$ cat config.mk
export PLATFORM = ihp-sg13g2
export DESIGN_NAME = microsequencer_flat
export DESIGN_NICKNAME = d
export VERILOG_FILES = /design/src/rtl/microsequencer_if.sv /design/src/rtl/microsequencer.sv /design/src/flat_wrapper.sv
export SDC_FILE = /design/constraint.sdc
export NUM_CORES = 1
export LEC_CHECK = 0
export BUFFER_PORTS_ARGS = -buffer_cell sg13g2_buf_2
export CAP_MARGIN = 20
export CORE_MARGIN = 24
export CORE_UTILIZATION = 26
export DETAILED_ROUTE_END_ITERATION = 7
export GPL_TIMING_DRIVEN = 0
export HOLD_SLACK_MARGIN = 0.12
export PLACE_DENSITY = 0.45
export SKIP_CTS_REPAIR_TIMING = 1
export SYNTH_ARGS = -nofsm -noshare
export SYNTH_HDL_FRONTEND = slang
export SYNTH_SLANG_ARGS = --single-unit
export TNS_END_PERCENT = 100
$ cat constraint.sdc
create_clock -name Clk -period 4.1 [get_ports Clk]
set_input_delay 0.615 -clock Clk [delete_from_list [all_inputs] [get_ports Clk]]
set_output_delay 0.615 -clock Clk [all_outputs]
set_load 0.05 [all_outputs]
$ cat src/rtl/microsequencer_if.sv
// Bus bundle between the microsequencer, the control ROM, the instruction encoder
// and the datapath condition logic.
interface microsequencer_if #(
    parameter int AW = 8,
    parameter int CW = 64
);
    logic          EN;
    logic [CW-1:0] ROM_OUT;
    logic [AW-1:0] ENC_ADDR;
    logic [7:0]    COND;
    logic          MOC;
    logic [AW-1:0] ROM_ADDR;
    logic [CW-1:0] CTRL;
    logic          ERR;

    modport slave (
        input  EN, ROM_OUT, ENC_ADDR, COND, MOC,
        output ROM_ADDR, CTRL, ERR
    );

    modport master (
        output EN, ROM_OUT, ENC_ADDR, COND, MOC,
        input  ROM_ADDR, CTRL, ERR
    );
endinterface

$ cat src/rtl/microsequencer.sv
// Microprogram next-address sequencer: addresses the control ROM, registers the
// returned word into CTRL and keeps a small return stack for microsubroutines.
module microsequencer #(
    parameter int            AW          = 8,
    parameter int            CW          = 64,
    parameter int            STACK_DEPTH = 4,
    parameter logic [AW-1:0] RESET_ADDR  = {AW{1'b0}}
) (
    input  logic           Clk,
    input  logic           Clr,
    microsequencer_if.slave bus
);
    localparam int             SPW     = $clog2(STACK_DEPTH) + 1;
    localparam logic [SPW-1:0] SP_FULL = SPW'(STACK_DEPTH);

    logic [AW-1:0]  addr_q, addr_d;
    logic [CW-1:0]  ctrl_q, ctrl_d;
    logic [SPW-1:0] sp_q, sp_d;
    logic [AW-1:0]  stack_q [STACK_DEPTH];
    logic [AW-1:0]  stack_d [STACK_DEPTH];
    logic           err_q, err_d;

    logic [2:0]     n_s;
    logic           inv_s;
    logic           mi_s;
    logic [2:0]     s_s;
    logic [AW-1:0]  t_s;
    logic           cond_s;
    logic [AW-1:0]  inc_s;
    logic [SPW-1:0] sp_dec_s;

    assign n_s      = bus.ROM_OUT[57:55];
    assign inv_s    = bus.ROM_OUT[54];
    assign mi_s     = bus.ROM_OUT[53];
    assign s_s      = bus.ROM_OUT[52:50];
    assign t_s      = bus.ROM_OUT[34 +: AW];
    assign cond_s   = (mi_s ? bus.MOC : bus.COND[s_s]) ^ inv_s;
    assign inc_s    = addr_q + {{(AW-1){1'b0}}, 1'b1};
    assign sp_dec_s = sp_q - {{(SPW-1){1'b0}}, 1'b1};

    // Next-address selection and return-stack update
    always_comb begin
        addr_d  = addr_q;
        ctrl_d  = ctrl_q;
        sp_d    = sp_q;
        stack_d = stack_q;
        err_d   = err_q;
        if (bus.EN) begin
            ctrl_d = bus.ROM_OUT;
            case (n_s)
                3'b000:  addr_d = bus.ENC_ADDR;
                3'b001:  addr_d = t_s;
                3'b010:  addr_d = inc_s;
                3'b011:  addr_d = cond_s ? t_s : inc_s;
                3'b100:  addr_d = cond_s ? t_s : bus.ENC_ADDR;
                3'b101: begin
                    addr_d = t_s;
                    if (sp_q == SP_FULL) begin
                        err_d = 1'b1;
                    end else begin
                        stack_d[sp_q[SPW-2:0]] = inc_s;
                        sp_d = sp_q + {{(SPW-1){1'b0}}, 1'b1};
                    end
                end
                3'b110: begin
                    // Underflow restarts the fetch microroutine rather than jumping to garbage
                    if (sp_q == {SPW{1'b0}}) begin
                        addr_d = RESET_ADDR;
                        err_d  = 1'b1;
                    end else begin
                        addr_d = stack_q[sp_dec_s[SPW-2:0]];
                        sp_d   = sp_dec_s;
                    end
                end
                3'b111:  addr_d = cond_s ? inc_s : addr_q;
                default: addr_d = inc_s;
            endcase
        end else begin
            addr_d = addr_q;
        end
    end

    // State, control register, stack and fault flag
    always_ff @(posedge Clk or negedge Clr) begin
        if (!Clr) begin
            addr_q <= RESET_ADDR;
            ctrl_q <= {CW{1'b0}};
            sp_q   <= {SPW{1'b0}};
            err_q  <= 1'b0;
            for (int i = 0; i < STACK_DEPTH; i++) begin
                stack_q[i] <= {AW{1'b0}};
            end
        end else begin
            addr_q  <= addr_d;
            ctrl_q  <= ctrl_d;
            sp_q    <= sp_d;
            err_q   <= err_d;
            stack_q <= stack_d;
        end
    end

    assign bus.ROM_ADDR = addr_q;
    assign bus.CTRL     = ctrl_q;
    assign bus.ERR      = err_q;
endmodule

$ cat src/flat_wrapper.sv
// flat-port wrapper written by rule: the top's interface ports become plain ports
module microsequencer_flat 
#(
    parameter int            AW          = 8,
    parameter int            CW          = 64,
    parameter int            STACK_DEPTH = 4,
    parameter logic [AW-1:0] RESET_ADDR  = {AW{1'b0}}
)
  (Clk, Clr, bus_EN, bus_ROM_OUT, bus_ENC_ADDR, bus_COND, bus_MOC, bus_ROM_ADDR, bus_CTRL, bus_ERR);
  microsequencer_if #(.AW(AW), .CW(CW)) bus_i ();
  input  logic Clk;
  input  logic Clr;
  input wire logic [$bits(bus_i.EN)-1:0] bus_EN;
  input wire logic [$bits(bus_i.ROM_OUT)-1:0] bus_ROM_OUT;
  input wire logic [$bits(bus_i.ENC_ADDR)-1:0] bus_ENC_ADDR;
  input wire logic [$bits(bus_i.COND)-1:0] bus_COND;
  input wire logic [$bits(bus_i.MOC)-1:0] bus_MOC;
  output wire logic [$bits(bus_i.ROM_ADDR)-1:0] bus_ROM_ADDR;
  output wire logic [$bits(bus_i.CTRL)-1:0] bus_CTRL;
  output wire logic [$bits(bus_i.ERR)-1:0] bus_ERR;
  assign bus_i.EN = bus_EN;
  assign bus_i.ROM_OUT = bus_ROM_OUT;
  assign bus_i.ENC_ADDR = bus_ENC_ADDR;
  assign bus_i.COND = bus_COND;
  assign bus_i.MOC = bus_MOC;
  assign bus_ROM_ADDR = bus_i.ROM_ADDR;
  assign bus_CTRL = bus_i.CTRL;
  assign bus_ERR = bus_i.ERR;
  microsequencer #(.AW(AW), .CW(CW), .STACK_DEPTH(STACK_DEPTH), .RESET_ADDR(RESET_ADDR)) u_core (.Clk(Clk), .Clr(Clr), .bus(bus_i));
endmodule
Word level (Yosys, flattened, before mapping)
Index checks and enable logic that the tools add are counted.
- $add $sub $neg: 3
- reductions and logical operators: 9
- shifts and indexed selects: 0
- multipliers: 0
- $lt $le $gt $ge: 4
- div/mod/pow operators: 0
- bitwise logic cells: 4
- equality and inequality tests: 13
- mux-type cells: 20
- operators by type and width (operator ; number):
    2-to-1 mux 8 bit ; 7
    case mux 8 bit (7 select lines) ; 1
    bitwise mux 32 bit ; 1
    binary-select mux 8 bit (select 2 bit) ; 1
    demux 8 bit (select 2 bit) ; 1
    equality test 3 bit, second input constant ; 5
    adder 8 x 1 -> 8 bit, second input constant ; 1
    AND reduction 4 bit ; 2
    equality test 3 x 2 -> 1 bit, second input constant ; 2
    greater-or-equal comparator 3 bit, second input constant ; 2
    zero test 3 bit ; 2
    2-to-1 mux 3 bit ; 2
    != test 2 x 1 -> 1 bit, second input constant ; 3
    NOT 2 -> 3 bit ; 2
    case mux 3 bit (2 select lines) ; 1
    < comparator 3 x 4 -> 1 bit, second input constant ; 1
    2-to-1 mux 1 bit ; 4
    != test 2 bit, second input constant ; 2
    adder 3 x 1 -> 3 bit, second input constant ; 1
    binary-select mux 1 bit (select 3 bit) ; 1
    equality test 3 x 1 -> 1 bit, second input constant ; 1
    < comparator 3 x 1 -> 1 bit, second input constant ; 1
    AND reduction 3 bit ; 1
    subtractor 3 x 1 -> 3 bit, second input constant ; 1
    other kinds (7) ; 7
- latch bits: 0
- memories: 0
- logic and storage cells: 61
- output and inout bits: 73
- input bits: 84
- memory bits (writable): 0
- bits in registers: 108
- memory bits (read-only): 0

Logic depth before layout (Yosys ltp)
Gate-level depths: netlist (run 1).
- word-level depth: 7
- mapped depth: 10
- mapped depth without buffers: 7

Worst setup path after synthesis (run 1)
No wires, ideal clock.
- kind: input-to-reg
- start point: in bus_ROM_OUT[52]
- end point: reg u_core.addr_q[6], in the netlist u_core.bus.ROM_ADDR[6]
- setup slack: 2.178 ns
- library setup time: 0.126 ns
- arrival: 1.797 ns
- required time: 3.974 ns
- stages: 10
- buffers on the path: 3
- cell sequence: buf_8 mux2_1 mux4_1 mux2_1 buf_4 nand2b_2 buf_8 mux2_1 a221oi_1 a21oi_1
- word-level cells in the longest chain between the ends: 6
- elaborated cells between the ends (all ways): 9
- classes of those cells: 1 x eq/ne; 6 x mux; 1 x bitwise; 1 x reduce/logical
- ends and longest elaborated chain (element ; RTL line ; RTL):
    from (decl) ; flat_wrapper.sv:14 ; input wire logic [$bits(bus_i.ROM_OUT)-1:0] bus_ROM_OUT;
    binary-select mux 1 bit (select 3 bit) * ; microsequencer.sv:37 ; assign cond_s = (mi_s ? bus.MOC : bus.COND[s_s]) ^ inv_s;
    2-to-1 mux 1 bit (not written as such) * ; microsequencer.sv:37 ;
    2-to-1 mux 1 bit * ; microsequencer.sv:37 ;
    bitwise XOR 1 bit * ; microsequencer.sv:37 ;
    2-to-1 mux 8 bit (tied with other cells) ; microsequencer.sv:54 ; 3'b011: addr_d = cond_s ? t_s : inc_s;
    case mux 8 bit (7 select lines) / AND reduction 2 bit (equally long branches) ; n/a ;
    to (signal assigned) ; microsequencer.sv:94 ; addr_q <= addr_d;
    to (decl) ; microsequencer.sv:16 ; logic [AW-1:0] addr_q, addr_d;
Every way passes the cells marked *; elsewhere a longest branch is shown, timed or not. The select of a mux whose other input is x is not followed.
A chain may end at the register's enable or synchronous reset.

Worst setup path in the final report (run 1)
Ends and elaborated chain as after synthesis.

==> results_dict.tcl, run 1 <==
set metrics [dict create \
    avgViaCountPerCell 6.38 \
    drt_wl_total_um 25300 \
    fin_crit_sh_pct 49.6 \
    grt_pass1_vias 4708 \
    crit_path_cell_trace "buf_8, mux2_1, mux4_1, mux2_1, buf_4, nand2b_2, buf_8, buf_1, mux2_1, a221oi_1, a21oi_1" \
    vias 4378 \
    fmax_ghz 0.492 \
    maxSlewViolCount 0 \
    synth_compound_area_share_pct 10.4 \
    finalSetupTns_ps 0 \
    fin_ws_ps 2070 \
    grt_overflow 0 \
    area.growth.synth_to_final_pct 25.8 \
    rows 49 \
    relSlewSlack_pct 82.7 \
    power_leakage_nw 1540 \
    syn_nets 555 \
    drv_cap 0 \
    hold_path.class "reg -> reg" \
    violations "fanout limit" \
    p_sw_share_pct 22.9 \
    wl_per_cell_um 36.8 \
    holdPathEnd "u_core.stack_q[24]$_DFFE_PN0P_" \
    drive_above_1_share_pct 26.2 \
    synth_comb_area_leader "multiplexers" \
    netlist_instances 471 \
    die_area_um2 57300 \
    dp_slack_ps 1760 \
    crit_top_cell "mux2_1" \
    drv_fanout 1 \
    p_sw_w 0.000751 \
    start_util_pct 26.9 \
    finalSetupViolations 0 \
    power_frac_clock_pct 27.5 \
    taps 0 \
    crit_type "in -> reg" \
    yosysSeqAreaShare_pct 55.5 \
    cts.sinks 108 \
    synthXorXnorAreaFrac_pct 1.52 \
    hp-start "u_core.stack_q[24]$_DFFE_PN0P_" \
    synthFlopType "dfrbpq_1" \
    peakVddDrop_v 0.00411 \
    cpPeakStageDelay_ps 260 \
    grt_max_degree 17 \
    cts.htree.levels 4 \
    root_buffer "buf_8" \
    r2r-end "u_core.stack_q[21]$_DFFE_PN0P_" \
    synth_area_leaders "dfrbpq_1, mux2_1, o21ai_1" \
    arrival_ps 2200 \
    pwr_density_cell_nw_per_um2 273 \
    pwr-share-seq_pct 53.5 \
    r2r_cells 10 \
    dpl.hpwl_um 20700 \
    p_comb_share_pct 19.0 \
    hold_viol 0 \
    fin_skew_ps 15.7 \
    worst_pin_slew_ps 433 \
    yosysUniqueCellTypes 31 \
    end_kind "flip-flop" \
    fin_cells 686 \
    final_common_cell "buf_2" \
    ys_warn_count 1 \
    coreArea_um2 35400 \
    antenna_cells 0 \
    synth_largest_type_area_fraction_pct 55.5 \
    die_y_um 239 \
    synth-seq-cells 108 \
    synthMuxAreaShare_pct 18.1 \
    numCtsBuffers 17 \
    layout.nets 768 \
    pin_count 157 \
    fin_crit_ps 2030 \
    r2r_slack_ps 2310 \
    cts_tree "built" \
    start_kind "input port" \
    grt_pass1_wl_um 36900 \
    drtIter0Drc 215 \
    reg2reg_from "u_core.sp_q[0]$_DFFE_PN0P_" \
    synth-simple-area-share_pct 10.2 \
    cp_slowest_cell "mux4_1" \
    rsz0062_at_grt "false" \
    status "finished, violations left" \
    dieWidth_um 239 \
    hold_depth 2 \
    post-synth-top-area-cell "dfrbpq_1" \
    cts.path.max_buffers 2 \
    power_w 0.00327 \
    worstPathRequired_ps 4270 \
    internal_power_w 0.00252 \
    worstSkewPairLatency_ps 310 \
    track_usage_pct 5.77 \
    place.gp.congestion 0.607 \
    avgSynthCellArea_um2 20.2 \
    drtPass1Iterations 5 \
    io_buffers 151 \
    dp.cells 665 \
    synth_area_um2 9530 \
    layout_common_cells "buf_2, dfrbpq_1, mux2_1, buf_1" \
    clkTransAtPathRegs_ps 30 \
    ant_nets 0 \
    route.detailed.drc 0 \
    antenna_found_initial 0 \
    path_max_fanout 8 \
]
-- cells in the mapped netlist (all sizes together) (3+ instances only) --
cell	instances
dfrbpq	108
mux2	76
nor2	39
o21ai	39
buf	38
a21oi	37
nand2	31
inv	13
and2	11
nand3	11
a221oi	10
a22oi	10
mux4	9
nand2b	7
xnor2	7
nor2b	6
a21o	4
nor3	4
xor2	3
-- through the flow --
stage	utilization [%]	hold slack, ps	area (um2)
floorplan	-	262	9530
global placement	30.8	276	10900
detailed placement	31.7	280	11200
CTS	33.9	290	12000
global route	33.9	302	12000
finish	33.9	285	12000
-- metal layers --
metal | global-route usage (%) | wire [um] | vias up
Metal1 | - | - | 2186
Metal2 | 12.6 | 12000 | 2107
Metal3 | 10.6 | 12800 | 83
Metal4 | 0.0526 | 427 | 2
Metal5 | 0 | 2 | -
-- critical path: cells and delay by family --
kind,cells,cell delay (ps)
multiplexers,4,780
buffers and inverters,4,450
AND/OR/NAND/NOR,1,110
AO/OA/AOI/OAI,2,240
-- how the worst max path moves through the flow --
stage | endpoint | startpoint | slack (ps)
finish | u_core.bus.ROM_ADDR[6]$_DFFE_PN0P_ | bus_ROM_OUT[52] | 2070
global route | u_core.bus.ROM_ADDR[6]$_DFFE_PN0P_ | bus_ROM_OUT[52] | 1980
CTS | u_core.bus.ROM_ADDR[6]$_DFFE_PN0P_ | bus_ROM_OUT[52] | 2060
detailed placement | u_core.bus.ROM_ADDR[6]$_DFFE_PN0P_ | bus_ROM_OUT[52] | 1760
global placement | u_core.stack_q[5]$_DFFE_PN0P_ | Clr | 1870
floorplan | u_core.bus.ROM_ADDR[6]$_DFFE_PN0P_ | bus_ROM_OUT[52] | 2180
-- registers in the layout (all words and copies together), names as in the netlist --
name	flops
u_core.bus.CTRL	64
u_core.bus.ERR	1
u_core.bus.ROM_ADDR	8
u_core.sp_q	3
u_core.stack_q	32
-- kinds of logic (layout without fill, tap and decap cells) --
logic type | count (synthesis) | after routing
buffers and inverters | 51 | 266
flip-flops | 108 | 108
AND/OR/NAND/NOR | 117 | 117
multiplexers | 85 | 85
XOR/XNOR | 10 | 10
AO/OA/AOI/OAI | 100 | 100
-- area by class of cell --
class / instances / area, um2
Fill cell: 2282 / 23400
Sequential cell: 108 / 5290
Multi-Input combinational cell: 312 / 3840
Timing Repair Buffer: 194 / 1680
Clock buffer: 17 / 749
Buffer: 38 / 327
Inverter: 13 / 70.8
Clock inverter: 4 / 21.8
-- power groups by stage --
stage                     Combinational, W  Clock, W  Sequential, W
after floorplan                   0.000286         0        0.00188
after global placement            0.000613         0        0.00176
after detailed placement          0.000630         0        0.00176
after CTS                         0.000633  0.000919        0.00175
after global routing              0.000676  0.000957        0.00177
final                             0.000622  0.000900        0.00175
Power figures use the tool's default switching activity.
==> inputs of run 2 (changes only) <==
- PLACE_DENSITY: 0.45 -> 0.47
- clock period: 4.1 -> 1.8 ns (I/O delays scaled with it)
==> results_dict.tcl, run 2 (synthesis results as in run 1) <==
set metrics [dict create \
    layout.nets 769 \
    area.growth.synth_to_final_pct 25.9 \
    rows 49 \
    ant_nets 0 \
    dpl.hpwl_um 20300 \
    dp.cells 664 \
    hold_viol 0 \
    layout_common_cells "buf_2, dfrbpq_1, mux2_1, buf_1" \
    peakVddDrop_v 0.00686 \
    finalSetupTns_ps 0 \
    seq_area_um2 5290 \
    relSlewSlack_pct 80.5 \
    largest_register_ffs 64 \
    wl_metal2_um 12200 \
    final_common_cell "buf_2" \
    fin_crit_sh_pct 95.4 \
    power_leakage_nw 1540 \
    path_max_fanout 8 \
    metal4_length_um 450 \
    finalSetupViolations 0 \
    cts.htree.levels 4 \
    drtPass1Iterations 4 \
    hold_path.class "in -> reg" \
    placed_cell_area_um2 11200 \
    die_area_um2 57300 \
    pwr_density_cell_nw_per_um2 623 \
    avgViaCountPerCell 6.30 \
    worst_pin_slew_ps 489 \
    die_y_um 239 \
    cts_tree "built" \
    drv_cap 0 \
    grt_overflow 0 \
    dieWidth_um 239 \
    arrival_ps 1890 \
    violations "fanout limit" \
    drive_above_1_share_pct 26.5 \
    numCtsBuffers 17 \
    io_buffers 151 \
    grt_pass1_wl_um 36500 \
    worstSkewPairLatency_ps 300 \
    fin_skew_ps 5.23 \
    multi_input_area_um2 3840 \
    fin_crit_ps 1720 \
    place.gp.congestion 0.600 \
    maxSlewViolCount 0 \
    grt_max_degree 17 \
    vias 4331 \
    wl_metal3_um 12400 \
    start_util_pct 26.9 \
    end_kind "flip-flop" \
    antenna_cells 0 \
    fin_cells 687 \
    clkTransAtPathRegs_ps 30 \
    cts.path.max_buffers 2 \
    drv_fanout 1 \
    status "finished, violations left" \
    taps 0 \
    fillers 2268 \
    rsz0062_at_grt "false" \
    drt_wl_total_um 25000 \
    track_usage_pct 5.75 \
    fmax_ghz 0.582 \
    worstPathRequired_ps 1980 \
    cts.sinks 108 \
    route.detailed.drc 0 \
    start_kind "input port" \
    final_area_um2 12000 \
    pin_count 157 \
    drtIter0Drc 223 \
    crit_type "in -> reg" \
    coreArea_um2 35400 \
    root_buffer "buf_8" \
    grt_pass1_vias 4747 \
    wl_per_cell_um 36.4 \
    antenna_found_initial 0 \
]
==> run 2: cell count changes in the layout (fill, tap and decap cells not counted), sizes merged <==
cell / change
buf: +1
==> run 2: critical path: stages <==
cell	delay [ps]
buf_8	60
mux2_1	160
mux4_1	260
mux2_1	160
buf_4	120
nand2b_2	110
buf_8	80
buf_1	190
mux2_1	210
a221oi_1	200
a21oi_1	70
==> run 2: cell type report <==
class / instances / share of cell area, %
inverters: 13 / 0.590
flip-flops and latches: 108 / 44.1
clock buffers: 17 / 6.25
multi-input cells: 312 / 32.0
plain buffers: 38 / 2.74
repair buffers: 195 / 14.1
clock inverters: 4 / 0.182
==> run 2: power breakdown <==
part / switching, W / internal [W]
registers: 0.000158 / 0.00383
clock network: 0.000715 / 0.00134
logic: 0.000848 / 0.000574
==> run 2: per-stage QoR <==
step	utilization [%]	hold slack, ps	total power, W	worst slack [ps]
4_1_cts	33.8	130	0.00752	-4.50
5_1_grt	33.9	126	0.00774	10.0
6_report	33.9	156	0.00747	82.0
2_1_floorplan	-	262	0.00493	223
3_5_place_dp	31.7	278	0.00545	-223
3_3_place_gp	30.8	273	0.00541	-49.4
==> run 2: layer usage <==
metal | up-vias | share of wire (%) | global-route usage, %
Metal4 | 2 | 1.8 | 0.0902
Metal2 | 2068 | 49 | 13.0
Metal3 | 76 | 49 | 10.2
Metal5 | - | 0.028 | 0
Metal1 | 2185 | - | -
==> run 2: final timing paths <==
kind                                                startpoint                            endpoint  slack, ps  cells past startpoint
worst max-delay path                           bus_ROM_OUT[52]  u_core.bus.ROM_ADDR[6]$_DFFE_PN0P_         80                     11
worst min-delay path                           bus_ROM_OUT[26]     u_core.bus.CTRL[26]$_DFFE_PN0P_        160                      2
worst max register to register      u_core.sp_q[0]$_DFFE_PN0P_      u_core.stack_q[20]$_DFFE_PN0P_        190                     10
worst min register to register  u_core.stack_q[29]$_DFFE_PN0P_      u_core.stack_q[29]$_DFFE_PN0P_        280                      2
max in group asynchronous                                  Clr     u_core.bus.CTRL[50]$_DFFE_PN0P_        610                      5
min in group asynchronous                                  Clr      u_core.stack_q[27]$_DFFE_PN0P_        320                      2
==> inputs of run 3 (changes only) <==
- CELL_PAD_IN_SITES_DETAIL_PLACEMENT: unset -> 0
- CELL_PAD_IN_SITES_GLOBAL_PLACEMENT: unset -> 1
- CORE_MARGIN: 24 -> 35
- PLACE_DENSITY: 0.47 -> 0.56
==> results_dict.tcl, run 3 (synthesis results as in run 1) <==
set metrics [dict create \
    status "finished, violations left" \
    violations "fanout limit" \
    fin_cells 721 \
    relSlewSlack_pct 80.2 \
    peakVddDrop_v 0.0140 \
    dieWidth_um 261 \
    pwr_density_cell_nw_per_um2 600 \
    dpl.hpwl_um 22400 \
    pin_count 157 \
    drv_fanout 1 \
    io_buffers 151 \
    power_w 0.00751 \
    worstPathRequired_ps 1980 \
    antenna_cells 0 \
    dp_slack_ps -218 \
    fin_ws_ps 122 \
    layout_common_cells "buf_2, dfrbpq_1, mux2_1, buf_1" \
    numCtsBuffers 17 \
    dp.cells 665 \
    fin_skew_ps 20.0 \
    end_kind "flip-flop" \
    cts.sinks 108 \
    drtPass1Iterations 4 \
    antenna_found_initial 0 \
    final_common_cell "buf_2" \
    taps 0 \
    maxSlewViolCount 0 \
    die_y_um 261 \
    clkTransAtPathRegs_ps 30 \
    wl_per_cell_um 38.6 \
    vias 4483 \
    path_max_fanout 8 \
    drt_wl_total_um 27800 \
    grt_max_degree 17 \
    avgViaCountPerCell 6.22 \
    arrival_ps 1860 \
    grt_overflow 0 \
    cts_tree "built" \
    cts.path.max_buffers 2 \
    cpPeakStageDelay_ps 250 \
    start_util_pct 26.9 \
    hold_viol 0 \
    finalSetupViolations 0 \
    place.gp.congestion 0.586 \
    route.detailed.drc 0 \
    drtIter0Drc 210 \
    grt_pass1_wl_um 38800 \
    fin_crit_ps 1680 \
    die_area_um2 68300 \
    area.growth.synth_to_final_pct 31.4 \
    cts.htree.levels 4 \
    largest_register_ffs 64 \
    drv_cap 0 \
    drive_above_1_share_pct 25.1 \
    root_buffer "buf_8" \
    rsz0062_at_grt "false" \
    coreArea_um2 35400 \
    crit_top_cell "mux2_1" \
    worstSkewPairLatency_ps 310 \
    cp_slowest_cell "mux4_1" \
    track_usage_pct 5.19 \
    hold_path.class "in -> reg" \
    crit_type "in -> reg" \
    ant_nets 0 \
    grt_pass1_vias 4689 \
    crit_path_cell_trace "buf_8, mux2_1, mux4_1, mux2_1, buf_4, nand2b_2, buf_8, buf_1, mux2_1, a221oi_1, a21oi_1" \
    fin_crit_sh_pct 93.2 \
    rows 49 \
    fmax_ghz 0.596 \
    layout.nets 803 \
    power_leakage_nw 1520 \
    worst_pin_slew_ps 497 \
    finalSetupTns_ps 0 \
    start_kind "input port" \
]
[run 3: layout make-up]
| class | instances | area [um2] |
|---|---|---|
| Sequential cell | 108 | 5290 |
| Inverter | 13 | 70.8 |
| Timing Repair Buffer | 229 | 2220 |
| Buffer | 38 | 327 |
| Clock buffer | 17 | 749 |
| Clock inverter | 4 | 21.8 |
| Multi-Input combinational cell | 312 | 3840 |
| Fill cell | 2246 | 22900 |
[run 3: worst max-delay path, delay by kind of cell]
kind                   cells  cell delay, ps
muxes                      4             780
buffers and inverters      4             460
and+or+nand+nor            1             110
AOI/OAI and AO/OA          2             230
[run 3: routing by layer]
layer | vias to the layer above | wire length [um] | track usage [%]
Metal1 | 2264 | - | -
Metal2 | 2151 | 13300 | 11.5
Metal3 | 68 | 14000 | 9.44
Metal4 | 0 | 520 | 0
Metal5 | - | 0 | 0
[run 3: path summary, 6_finish.rpt]
| check | start | to | slack (ps) | depth (start not counted) |
|---|---|---|---|---|
| worst min-delay path | bus_ROM_OUT[26] | u_core.bus.CTRL[26]$_DFFE_PN0P_ | 160 | 2 |
| worst max register to register | u_core.sp_q[0]$_DFFE_PN0P_ | u_core.stack_q[22]$_DFFE_PN0P_ | 190 | 10 |
| worst min register to register | u_core.stack_q[25]$_DFFE_PN0P_ | u_core.stack_q[25]$_DFFE_PN0P_ | 290 | 2 |
| max in group asynchronous | Clr | u_core.bus.CTRL[50]$_DFFE_PN0P_ | 720 | 5 |
| worst max-delay path | bus_ROM_OUT[52] | u_core.bus.ROM_ADDR[6]$_DFFE_PN0P_ | 120 | 11 |
| min in group asynchronous | Clr | u_core.bus.ROM_ADDR[0]$_DFFE_PN0P_ | 290 | 2 |
[run 3: where the power goes]
group	switching, W	internal [W]
combinational	0.000863	0.000612
sequential	0.000162	0.00383
clock	0.000701	0.00134
total	0.00173	0.00578
[run 3: metrics by stage]
stage | hold WS [ps] | utilization (%) | area [um2]
3_3_place_gp | 272 | 30.8 | 10900
4_1_cts | 124 | 33.9 | 12000
5_1_grt | 121 | 35.4 | 12500
3_5_place_dp | 280 | 31.7 | 11200
2_1_floorplan | 262 | - | 9530
6_report | 161 | 35.4 | 12500
